## config.mk

```make
export PLATFORM = asap7
export DESIGN_NAME = dec_scan_n
export DESIGN_NICKNAME = d
export VERILOG_FILES = /design/src/rtl/dec_pkg.sv /design/src/rtl/dec_onehot.sv /design/src/rtl/dec_scan_n.sv
export SDC_FILE = /design/constraint.sdc
export NUM_CORES = 1
export LEC_CHECK = 0
export BUFFER_PORTS_ARGS = -buffer_cell BUFx2_ASAP7_75t_R
export CAP_MARGIN = 20
export CORE_MARGIN = 2.5
export CORE_UTILIZATION = 45
export CORNER = TC
export DETAILED_ROUTE_END_ITERATION = 10
export GPL_ROUTABILITY_DRIVEN = 0
export PLACE_DENSITY = 0.7
export SYNTH_ARGS = -nofsm -noshare
export SYNTH_HDL_FRONTEND = slang
export SYNTH_SLANG_ARGS = --single-unit
```

## constraint.sdc

```tcl
# times in ps, capacitances in fF
create_clock -name clk -period 305 [get_ports clk]
set_input_delay 30.5 -clock clk [delete_from_list [all_inputs] [get_ports clk]]
set_output_delay 30.5 -clock clk [all_outputs]
set_load 5 [all_outputs]
```

## src/rtl/dec_pkg.sv

```systemverilog
// dec_pkg: state encoding, mode constants and clog2 helper for dec_scan_n
package dec_pkg;
  typedef enum logic [1:0] {S_OFF = 2'd0, S_DIRECT = 2'd1, S_SCAN = 2'd2} state_t;
  localparam logic MODE_DIRECT = 1'b0;
  localparam logic MODE_SCAN = 1'b1;
  function automatic int clog2(input int v);
    int r = 0;
    while ((1 << r) < v) r++;
    return r;
  endfunction
endpackage

```

## src/rtl/dec_onehot.sv

```systemverilog
// dec_onehot: combinational SEL_W-to-2**SEL_W one-hot decoder with enable
module dec_onehot #(
  parameter int SEL_W = 3
) (
  input  logic [SEL_W-1:0]    sel,
  input  logic                en,
  output logic [2**SEL_W-1:0] lines
);
  assign lines = {{(2**SEL_W-1){1'b0}}, en} << sel;
endmodule

```

## src/rtl/dec_scan_n.sv

```systemverilog
// dec_scan_n: registered N-to-2^N one-hot decoder with direct and auto-scan modes
module dec_scan_n
  import dec_pkg::*;
#(
  parameter int SEL_W      = 3,
  parameter int PRESCALE   = 4,
  parameter bit ACTIVE_LOW = 1'b0
) (
  input  logic                clk,
  input  logic                rst_n,
  input  logic                en,
  input  logic                mode,
  input  logic [SEL_W-1:0]    inp,
  output logic [2**SEL_W-1:0] out,
  output logic [SEL_W-1:0]    idx,
  output logic                valid,
  output logic                wrap
);
  localparam int N = 2**SEL_W;
  localparam int PW = clog2(PRESCALE) < 1 ? 1 : clog2(PRESCALE);
  localparam logic [PW-1:0] P_LAST = PW'(PRESCALE - 1);
  state_t state, state_n;
  logic [PW-1:0] presc, presc_n;
  logic [SEL_W-1:0] idx_n;
  logic [N-1:0] lines;
  logic held, step, wrap_n;
  // held: current idx already shown in scan, so presc == 0 means its dwell is complete
  always_comb begin
    state_n = !en ? S_OFF : mode == MODE_SCAN ? S_SCAN : S_DIRECT;
    step = state_n == S_SCAN && held && presc == '0;
    idx_n = state_n == S_DIRECT ? inp : step ? idx + 1'b1 : idx;
    presc_n = state_n == S_SCAN ? (presc == P_LAST ? '0 : presc + 1'b1) :
              state_n == S_DIRECT ? '0 : presc;
    wrap_n = step && idx == '1;
  end
  dec_onehot #(.SEL_W(SEL_W)) u_onehot (
    .sel   (idx_n),
    .en    (state_n != S_OFF),
    .lines (lines)
  );
  always_ff @(posedge clk) begin
    if (!rst_n) begin
      state <= S_OFF;
      presc <= '0;
      idx   <= '0;
      held  <= 1'b0;
      wrap  <= 1'b0;
      out   <= {N{ACTIVE_LOW}};
    end else begin
      state <= state_n;
      presc <= presc_n;
      idx   <= idx_n;
      held  <= state_n == S_SCAN ? 1'b1 : state_n == S_DIRECT ? 1'b0 : held;
      wrap  <= wrap_n;
      out   <= lines ^ {N{ACTIVE_LOW}};
    end
  end
  // the unused encoding 2'd3 decodes as off
  assign valid = state == S_DIRECT || state == S_SCAN;
endmodule

```

* After elaboration in Yosys (flattened, before gate mapping)
Cells that the tools add are included.
** Storage, ports and cells
- Bits of input ports :: 7
- Flip-flop bits (word level) :: 17
- Word-level logic and storage cells :: 31
** Cells by class
- Equality and inequality tests :: 6
- Reduce and logical (&&, ||, !) cells :: 7
- $add $sub $neg :: 2
- Multiplexer cells :: 9
- Shift operators :: 1
** Operators by type and width (number)
- 2-bit two-way mux :: 5
- 1-bit by 3-bit left shift with 8-bit output :: 1
- 2-bit == test, second input constant :: 3
- 3-bit two-way mux :: 2
- 2-bit by 1-bit == test with 1-bit output, second input constant :: 2
- 2-bit nonzero test :: 2
- 3-bit by 1-bit adder with 3-bit output, second input constant :: 1
- 3-bit == test, second input constant :: 1
- 1-bit logical AND :: 3
- 2-bit by 1-bit adder with 2-bit output, second input constant :: 1
- 2-bit logical NOT :: 1
- 1-bit two-way mux :: 2
- 1-bit logical OR :: 1

* Longest topological paths before layout
Gate-level depths: netlist (run 1).
- Word-level depth :: 8
- Gate-level depth with buffers :: 7

* Cells and area by module
A second synthesis (run 1) with hierarchy kept.
** Unflattened totals
- Cells, all modules :: 86
- Area total of the unflattened synthesis :: 11.256 µm²
** Modules (own cells, without submodules)
- dec_scan_n :: times used 1, area an instance 10.089 µm², cells an instance 74
- dec_onehot :: times used 1, area an instance 1.166 µm², cells an instance 12

* Worst setup path after synthesis (run 1)
OpenSTA, ideal clock, no wires.
- Kind :: register to register
- Start :: reg presc[1]
- End :: reg out[6]
- Data required time :: 284.1 ps
- Path slack :: 47.8 ps
- Data arrival time :: 236.3 ps
- Cell stages (with the launch flop) :: 7
- Cell sequence :: DFFHQNx1 AND3x1 AND4x2 XNOR2x1 OA211x2 BUFx6f AND5x1
** Between the ends
- Cells in the longest elaborated chain, start to end :: 5
** RTL lines
- start, declared :: RTL line dec_scan_n.sv:23 : logic [PW-1:0] presc, presc_n;
- start signal, assigned :: RTL line dec_scan_n.sv:51 : presc <= presc_n;
- 2-bit logical NOT :: RTL line dec_scan_n.sv:30 : step = state_n == S_SCAN && held && presc == '0;
- 1-bit logical AND :: RTL line dec_scan_n.sv:30
- 3-bit two-way mux (2 in series) :: RTL line dec_scan_n.sv:31 : idx_n = state_n == S_DIRECT ? inp : step ? idx + 1'b1 : idx;
- 1-bit by 3-bit left shift with 8-bit output :: RTL line dec_onehot.sv:9 : assign lines = {{(2**SEL_W-1){1'b0}}, en} << sel;
- end signal, assigned :: RTL line dec_scan_n.sv:48 : out <= {N{ACTIVE_LOW}};
- end signal, assigned :: RTL line dec_scan_n.sv:55 : out <= lines ^ {N{ACTIVE_LOW}};
- end, declared :: RTL line dec_scan_n.sv:14 : output logic [2**SEL_W-1:0] out,
Every way passes these cells.
A chain may end at the register's enable or synchronous reset.

* Worst setup path after layout (run 1)
Same ends and word-level chain as after synthesis.

==> results of run 1 <==
layer usage:
| layer | GRT usage | up-vias | part of all wire | routed length [um] |
|---|---|---|---|---|
| M7 | 0 | - | 0 | 0 |
| M6 | 0 | 0 | 0 | 0 |
| M5 | 0.01559 | 0 | 0.036 | 7 |
| M4 | 0.01502 | 6 | 0.12 | 24 |
| M3 | 0.04130 | 37 | 0.42 | 82 |
| M2 | 0.04979 | 376 | 0.42 | 81 |
| M1 | - | 318 | - | - |
report_power, final:
group / switching (mW) / total (mW) / internal, mW
Clock: 0.0207 / 0.0446 / 0.0239
Combinational: 0.0130 / 0.0225 / 0.00950
Sequential: 0.00168 / 0.0703 / 0.0686
Total: 0.0354 / 0.137 / 0.102
final timing paths:
| kind | depth (start not counted) | startpoint | to |
|---|---|---|---|
| max | 5 | presc[1]$_SDFFE_PN0P_ | out[6]$_SDFF_PN0_ |
| min | 2 | rst_n | wrap$_SDFF_PN0_ |
| max reg2reg | 5 | presc[1]$_SDFFE_PN0P_ | out[6]$_SDFF_PN0_ |
| min reg2reg | 2 | idx[2]$_SDFF_PN0_ | wrap$_SDFF_PN0_ |
area by class of cell:
cell class,instances,share of cell area
well taps,34,0.07440
multi-input cells,45,0.3523
inverters,18,0.05908
clock buffers,4,0.03173
flip-flops and latches,17,0.3720
repair buffers,20,0.1105
cells by family after synthesis:
family,count (synthesis),share of synthesized area
flops,17,0.4462
xor+xnor,3,0.04462
buf+inv,23,0.1312
simple gates,30,0.2612
compound gates,12,0.1168
cell usage after synthesis, drive strengths merged:
master and n:
DFFHQN 17, INV 18, AO22 1, NOR3 1, AND5 5, AND4 2
NOR2 2, OAI22 1, AND2 4, XNOR2 2, OR3 4, OA21 2
XOR2 1, NAND2 3, AO21 4, OA211 3, AND3 9, AOI21 1
BUF 5
registers in the layout, indices dropped and copies added (netlist names):
| signal | flops |
|---|---|
| state | 2 |
| presc | 2 |
| idx | 3 |
| wrap | 1 |
| held | 1 |
| out | 8 |
worst reg2reg max path, stage delays in order (launching register included):
cell and delay, ps:
DFFHQNx1_ASAP7_75t_R 62, AND3x1_ASAP7_75t_R 31, AND4x2_ASAP7_75t_R 47, XNOR2x1_ASAP7_75t_R 28, OA211x2_ASAP7_75t_R 37, AND5x1_ASAP7_75t_R 40
metrics by stage:
stage / area, sq um / std cells / setup WS, ps
3_3_place_gp: 12.90 / 134 / 49.03
4_1_cts: 13.33 / 138 / 49.82
3_5_place_dp: 12.90 / 134 / 46.31
6_report: 13.33 / 138 / 48.13
5_1_grt: 13.33 / 138 / 39.91
2_1_floorplan: 11.11 / 85 / 47.77
==> qor.yml, run 1 <==
cts:
  cts.hold.buffers_added: 0
  cts_repair_resize_count: 0
  clock_tree.root_cell: "BUFx2_ASAP7_75t_R"
  post-cts-setup-buffers: 0
  numClockSinks: 17
  tritoncts: "built"
  clk_pin_slew_worst_paths_ps: 30
  cts_max_level: 1
  clkLatencyLatePin_ps: 44
  cts_max_path_buffers: 2
  cts_made_buffers: 3
timing:
  finalHoldViolations: 0
  final_critical_path_required_period_ps: 256.9
  setup-violations-final: 0
  hold-worst-slack_ps: 12.87
  timing_max_transition_violations_final: 0
  grt_setup_unrepaired: "false"
  max_slew.worst_pin.slew_ps: 40.96
  timing.slew.headroom: 0.8720
  max_freq_mhz: 3893
  fin_tns_setup_ps: 0
  fin_worst_skew_ps: 3.389
  timing.final.crit_share: 0.8422
cells_and_area:
  area_growth_syn_to_layout_pct: 19.95
  antenna_cells: 0
  final_common_cell: "BUFx2_ASAP7_75t_R"
  area_taken_by_flip_flops_and_latches_sq_um: 4.957
  num-fill-cells: 117
  layout-drive-gt1-share: 0.3558
  fin_nets: 112
  layout_common_cells: "BUFx2_ASAP7_75t_R (22), INVx1_ASAP7_75t_R (18), DFFHQNx1_ASAP7_75t_R (17)"
  post-route-util: 0.5908
  multiInputGateArea_sq_um: 4.695
grt:
  global_route.usage.total: 0.02457
  grt_pass1_vias: 688
  maximum_number_of_pins_on_one_net_before_global_route_repair: 16
  grt_remaining_overflow: 0
  grt_pass1_wl_um: 314
floorplanning:
  initial_cell_density_of_the_core: 0.4926
  die-height_um: 9.968
  placementRows: 17
  core_region_area_sq_um: 22.56
  ioPinCount: 20
  width_of_the_die_um: 9.968
  die_outline_area_sq_um: 99.36
setup_path:
  timing.critical_path.required_ps: 337
  critical_path_fanout_max: 5
  timing.setup.critical_path_class: "flop to flop"
  critPathTopFamily: "simple AND/OR/NAND/NOR gates"
  cp.buffers_inverters: 0
  setup.reg_to_reg.worst_slack_ps: 48
  timing.critical_path.cells: "AND3x1, AND4x2, XNOR2x1, OA211x2, AND5x1"
  startpoint_type: "flop"
  cp-end-kind: "flop"
  cp_slowest_stage_delay_ps: 62
  crit_path_max_delay_cell_type: "DFFHQNx1_ASAP7_75t_R"
  worstPathArrival_ps: 289
drt:
  drt_iter0_markers: 42
  first_pass_iters: 2
  route.detailed.vias_per_inst: 5.341
  routed-via-count: 737
  route.detailed.drc: 0
  post_drt_wl_per_cell_um: 1.413
  routed_wl_um: 195
  ant_nets: 0
logic_synthesis:
  cells_taking_the_most_area_after_synthesis: "DFFHQNx1_ASAP7_75t_R (45%), AND3x1_ASAP7_75t_R (7.1%), INVx1_ASAP7_75t_R (7.1%)"
  synth_area_sq_um: 11.11
  synthDominantCellAreaShare: 0.4462
  postSynthCellCount: 85
  avgSynthCellArea_sq_um: 0.1307
  post-synth-top-area-cell: "DFFHQNx1_ASAP7_75t_R"
  synthesis.yosys.warnings: 1
  synthesis.nets: 92
  synth.lib_cells_used.distinct: 21
  yosysSeqAreaShare: 0.4462
  ys_seq_elements: 17
power:
  total_power_mw: 0.1374
  power-per-cell-area_nw_per_um2: 10310
  p_leak_nw: 11.08
  ir_drop_mv: 3.455
status:
  run_status: "finished clean"
placed_design:
  port_buffers: 19
  dp.final_hpwl_um: 162.4
hold_path:
  hp-class: "primary input to flop"
job:
  maxCapViolations: 0
Note: power is estimated with default switching activity, not from simulation.
==> run 2: changes to the inputs <==
clock period = 250 ps   (was 305 ps; I/O delays follow)
==> run 2 against run 1 <==
  * Register-to-register slack worse by 41 ps
  * Power grew 23%
  * Cell count grew 2.9%
  * Setup slack got worse by 41 ps
  * Clock power is 22% higher
  * Utilization grew 3.1 points
  * Sequential share of layout area fell by 1.9 points
  * Wire length is 1.5% higher
  * Critical path depth unchanged
  * Largest cell class is now multi-input combinational cells
  * Largest power group unchanged
  * Highest routed layer unchanged
==> qor.yml, run 2 (synthesized netlist as in run 1, its figures left out) <==
placed_design:
  place_inst: 138
  place_worst_setup_slack_ps: 5.612
  dp.final_hpwl_um: 168.6
  port_buffers: 19
power:
  p_leak_nw: 11.81
  ir_drop_mv: 3.885
  total_power_mw: 0.1694
  power-per-cell-area_nw_per_um2: 12080
cells_and_area:
  final_common_cell: "BUFx2_ASAP7_75t_R"
  num-fill-cells: 136
  antenna_cells: 0
  number_of_flip_flops_under_the_largest_register_name: 8
  reg_top3: "out x8, idx x3"
  registers.top_by_ff_count: "out"
  fin_nets: 116
  layout-drive-gt1-share: 0.3981
  layout_common_cells: "BUFx2_ASAP7_75t_R (22), INVx1_ASAP7_75t_R (18), DFFHQNx1_ASAP7_75t_R (17)"
  post-route-util: 0.6218
  area_growth_syn_to_layout_pct: 26.25
  area_taken_by_flip_flops_and_latches_sq_um: 4.957
  post_layout_nonfiller_instances: 142
  multiInputGateArea_sq_um: 5.045
timing:
  setup-violations-final: 0
  setup_ws_ps: 7.231
  max_slew.worst_pin.slew_ps: 43.22
  finalHoldViolations: 0
  timing.final.crit_share: 0.9711
  fin_worst_skew_ps: 4.125
  timing_max_transition_violations_final: 0
  fin_tns_setup_ps: 0
  max_freq_mhz: 4119
  final_critical_path_required_period_ps: 242.8
  timing.slew.headroom: 0.8649
  grt_setup_unrepaired: "false"
cts:
  tritoncts: "built"
  numClockSinks: 17
  clkLatencyLatePin_ps: 45
  cts.hold.buffers_added: 0
  clock_tree.root_cell: "BUFx2_ASAP7_75t_R"
  post-cts-setup-buffers: 0
  cts_made_buffers: 3
  clk_pin_slew_worst_paths_ps: 29
  cts_max_path_buffers: 2
  cts_max_level: 1
  cts_repair_resize_count: 0
drt:
  routed-via-count: 756
  first_pass_iters: 2
  route.detailed.drc: 0
  routed_wl_um: 198
  drt_iter0_markers: 45
  ant_nets: 0
  post_drt_wl_per_cell_um: 1.394
  route.detailed.vias_per_inst: 5.324
grt:
  maximum_number_of_pins_on_one_net_before_global_route_repair: 16
  grt_pass1_vias: 727
  grt_remaining_overflow: 0
  grt_pass1_wl_um: 327
  global_route.usage.total: 0.02590
setup_path:
  critical_path_fanout_max: 5
  timing.setup.critical_path_class: "flop to flop"
  timing.critical_path.required_ps: 283
  setup.reg_to_reg.worst_slack_ps: 7
  worstPathArrival_ps: 276
  startpoint_type: "flop"
  cp-end-kind: "flop"
floorplanning:
  core_region_area_sq_um: 22.56
  placementRows: 17
  ioPinCount: 20
  initial_cell_density_of_the_core: 0.4926
  die_outline_area_sq_um: 99.36
  width_of_the_die_um: 9.968
  die-height_um: 9.968
job:
  maxCapViolations: 0
hold_path:
  hp-class: "primary input to flop"
status:
  run_status: "finished clean"
## run 2: changes by cell type in the layout (fill, tap and decap cells not counted), sizes merged
cell and delta:
BUF +4
## run 2: stage by stage
| step | hold slack [ps] | area [sq um] |
|---|---|---|
| global route | 9.333 | 14.03 |
| detailed placement | 61.31 | 13.60 |
| CTS | 8.297 | 14.03 |
| floorplan | 46.06 | 11.46 |
| global placement | 61.64 | 13.60 |
| finish | 10.04 | 14.03 |
## run 2: layout make-up
type / instances / share of cell area
multi-input combinational: 45 / 0.3597
sequential: 17 / 0.3534
timing repair buffer: 24 / 0.1299
tap: 34 / 0.07069
inverter: 18 / 0.05613
clock buffer: 4 / 0.03015
## run 2: final timing paths
| check | to | cells past startpoint | startpoint |
|---|---|---|---|
| min | wrap$_SDFF_PN0_ | 2 | rst_n |
| min reg2reg | wrap$_SDFF_PN0_ | 2 | idx[2]$_SDFF_PN0_ |
| max | out[6]$_SDFF_PN0_ | 5 | presc[1]$_SDFFE_PN0P_ |
| max reg2reg | out[6]$_SDFF_PN0_ | 5 | presc[1]$_SDFFE_PN0P_ |
## run 2: critical path, cell delays in order, from the launching register on
cell and delay, ps:
DFFHQNx1_ASAP7_75t_R 62, AND3x1_ASAP7_75t_R 30, AND4x2_ASAP7_75t_R 40, XNOR2x1_ASAP7_75t_R 26, OA211x2_ASAP7_75t_R 40, AND5x2_ASAP7_75t_R 35
## run 2: routing by layer
| layer | wire length [um] | track usage | vias to the layer above |
|---|---|---|---|
| M1 | - | - | 325 |
| M2 | 82 | 0.05230 | 396 |
| M3 | 84 | 0.04497 | 26 |
| M4 | 25 | 0.01827 | 9 |
| M5 | 6 | 0.01231 | 0 |
| M6 | 0 | 0 | 0 |
| M7 | 0 | 0 | - |
## run 2: power by group
part | switching [mW] | total (mW) | internal (mW) | leakage, nW
sequential | 0.00188 | 0.0856 | 0.0837 | 3.77
clock | 0.0251 | 0.0542 | 0.0291 | 0.512
combinational | 0.0169 | 0.0296 | 0.0128 | 7.52
total | 0.0438 | 0.169 | 0.126 | 11.8
==> run 3: changes to the inputs <==
CORE_UTILIZATION = 52   (was 45)
PLACE_DENSITY = 0.78   (was 0.7)
==> run 3 against run 2 <==
  * Clock-buffer cell count did not move
  * Register-to-register slack worse by 2 ps
  * Highest routed layer unchanged
  * Combinational power hardly changed
  * Setup slack worse by 2.1 ps
  * Global-route usage up 0.19 points
==> qor.yml, run 3 (synthesized netlist as in run 1, its figures left out) <==
status:
  run_status: "finished clean"
setup_path:
  startpoint_type: "flop"
  crit_path_max_delay_cell_type: "DFFHQNx1_ASAP7_75t_R"
  worstPathArrival_ps: 278
  cp.buffers_inverters: 0
  cp-end-kind: "flop"
  setup.reg_to_reg.worst_slack_ps: 5
  timing.critical_path.required_ps: 283
  timing.setup.critical_path_class: "flop to flop"
  critPathTopFamily: "simple AND/OR/NAND/NOR gates"
  critical_path_fanout_max: 5
  cp_slowest_stage_delay_ps: 63
  timing.critical_path.cells: "AND3x1, AND4x2, XNOR2x1, OA211x2, AND5x2"
timing:
  timing.slew.headroom: 0.8612
  grt_setup_unrepaired: "false"
  final_critical_path_required_period_ps: 244.9
  timing_max_transition_violations_final: 0
  setup-violations-final: 0
  max_freq_mhz: 4084
  timing.final.crit_share: 0.9795
  finalHoldViolations: 0
  max_slew.worst_pin.slew_ps: 44.43
  fin_worst_skew_ps: 3.692
floorplanning:
  initial_cell_density_of_the_core: 0.5670
  width_of_the_die_um: 9.622
  core_region_area_sq_um: 19.60
  placementRows: 16
  die-height_um: 9.622
  ioPinCount: 20
  die_outline_area_sq_um: 92.58
cts:
  cts_repair_resize_count: 0
  numClockSinks: 17
  post-cts-setup-buffers: 0
  clk_pin_slew_worst_paths_ps: 30
  clkLatencyLatePin_ps: 44
  cts_max_level: 1
  cts_max_path_buffers: 2
  tritoncts: "built"
  cts.hold.buffers_added: 0
  clock_tree.root_cell: "BUFx2_ASAP7_75t_R"
  cts_made_buffers: 3
drt:
  drt_iter0_markers: 17
  m4_wirelength_um: 26
  route.detailed.drc: 0
  route.detailed.vias_per_inst: 5.353
  ant_nets: 0
  m2_length_um: 76
  first_pass_iters: 2
  routed-via-count: 744
  routed_wire_length_on_m3_um: 87
  routed_wl_um: 199
  post_drt_wl_per_cell_um: 1.432
cells_and_area:
  registers.top_by_ff_count: "out"
  fin_nets: 115
  post-route-util: 0.7083
  num-fill-cells: 100
  area_taken_by_flip_flops_and_latches_sq_um: 4.957
  layout-drive-gt1-share: 0.3925
  antenna_cells: 0
  area_growth_syn_to_layout_pct: 24.93
  final_common_cell: "BUFx2_ASAP7_75t_R"
  multiInputGateArea_sq_um: 5.045
  reg_top3: "out x8, idx x3"
  number_of_flip_flops_under_the_largest_register_name: 8
  layout_common_cells: "BUFx2_ASAP7_75t_R (22), INVx1_ASAP7_75t_R (18), DFFHQNx1_ASAP7_75t_R (17)"
grt:
  grt_remaining_overflow: 0
  grt_pass1_wl_um: 319
  global_route.usage.total: 0.02780
  grt_pass1_vias: 707
  maximum_number_of_pins_on_one_net_before_global_route_repair: 16
placed_design:
  dp.final_hpwl_um: 168.7
  port_buffers: 19
power:
  ir_drop_mv: 4.844
  p_int_mw: 0.1252
  power.switching_mw: 0.04354
  fraction_of_power_consumed_by_sequential_logic: 0.507
  power-per-cell-area_nw_per_um2: 12160
  clock_group_share_of_total_power: 0.319
  p_leak_nw: 11.68
  net_switching_share_of_the_total_power: 0.2580
  p_comb_frac: 0.174
  total_power_mw: 0.1687
job:
  maxCapViolations: 0
hold_path:
  hp-class: "primary input to flop"
-- run 3: changes by cell type in the layout (fill, tap and decap cells not counted) --
cell and delta:
BUFx3_ASAP7_75t_R -1
-- run 3: worst paths after layout --
kind / startpoint / end / cells past startpoint
max: presc[1]$_SDFFE_PN0P_ / out[6]$_SDFF_PN0_ / 5
min: rst_n / wrap$_SDFF_PN0_ / 2
max reg2reg: presc[1]$_SDFFE_PN0P_ / out[6]$_SDFF_PN0_ / 5
min reg2reg: idx[2]$_SDFF_PN0_ / wrap$_SDFF_PN0_ / 2
-- run 3: power groups by stage --
stage / Combinational [mW] / Sequential, mW / Clock, mW
after detailed placement: 0.0294 / 0.0891 / 0
final: 0.0293 / 0.0856 / 0.0539
after global routing: 0.0306 / 0.0857 / 0.0572
after global placement: 0.0292 / 0.0890 / 0
after CTS: 0.0295 / 0.0856 / 0.0546
after floorplan: 0.0249 / 0.0889 / 0
-- run 3: cell type report --
cell class,instances,share of cell area
sequential,17,0.3571
inverter,18,0.05672
multi-input combinational,45,0.3634
timing repair buffer,23,0.1250
tap,32,0.06723
clock buffer,4,0.03046
-- run 3: metrics by stage --
stage          TNS, ps  area, sq um  setup slack (ps)  std cells  hold WS [ps]
6_report             0        13.88             5.132        139         7.939
5_1_grt              0        13.88           0.03902        139         6.232
4_1_cts              0        13.88             5.981        139         6.927
3_5_place_dp         0        13.46             5.555        135         60.75
3_3_place_gp         0        13.46             9.681        135         61.32
2_1_floorplan   -1.780        11.46           -0.8961         85         46.06
-- run 3: metal layers --
layer / GRT usage / part of all wire
M2: 0.05269 / 0.38
M3: 0.04857 / 0.44
M4: 0.02343 / 0.13
M7: 0 / 0
M6: 0 / 0
M5: 0.01322 / 0.045
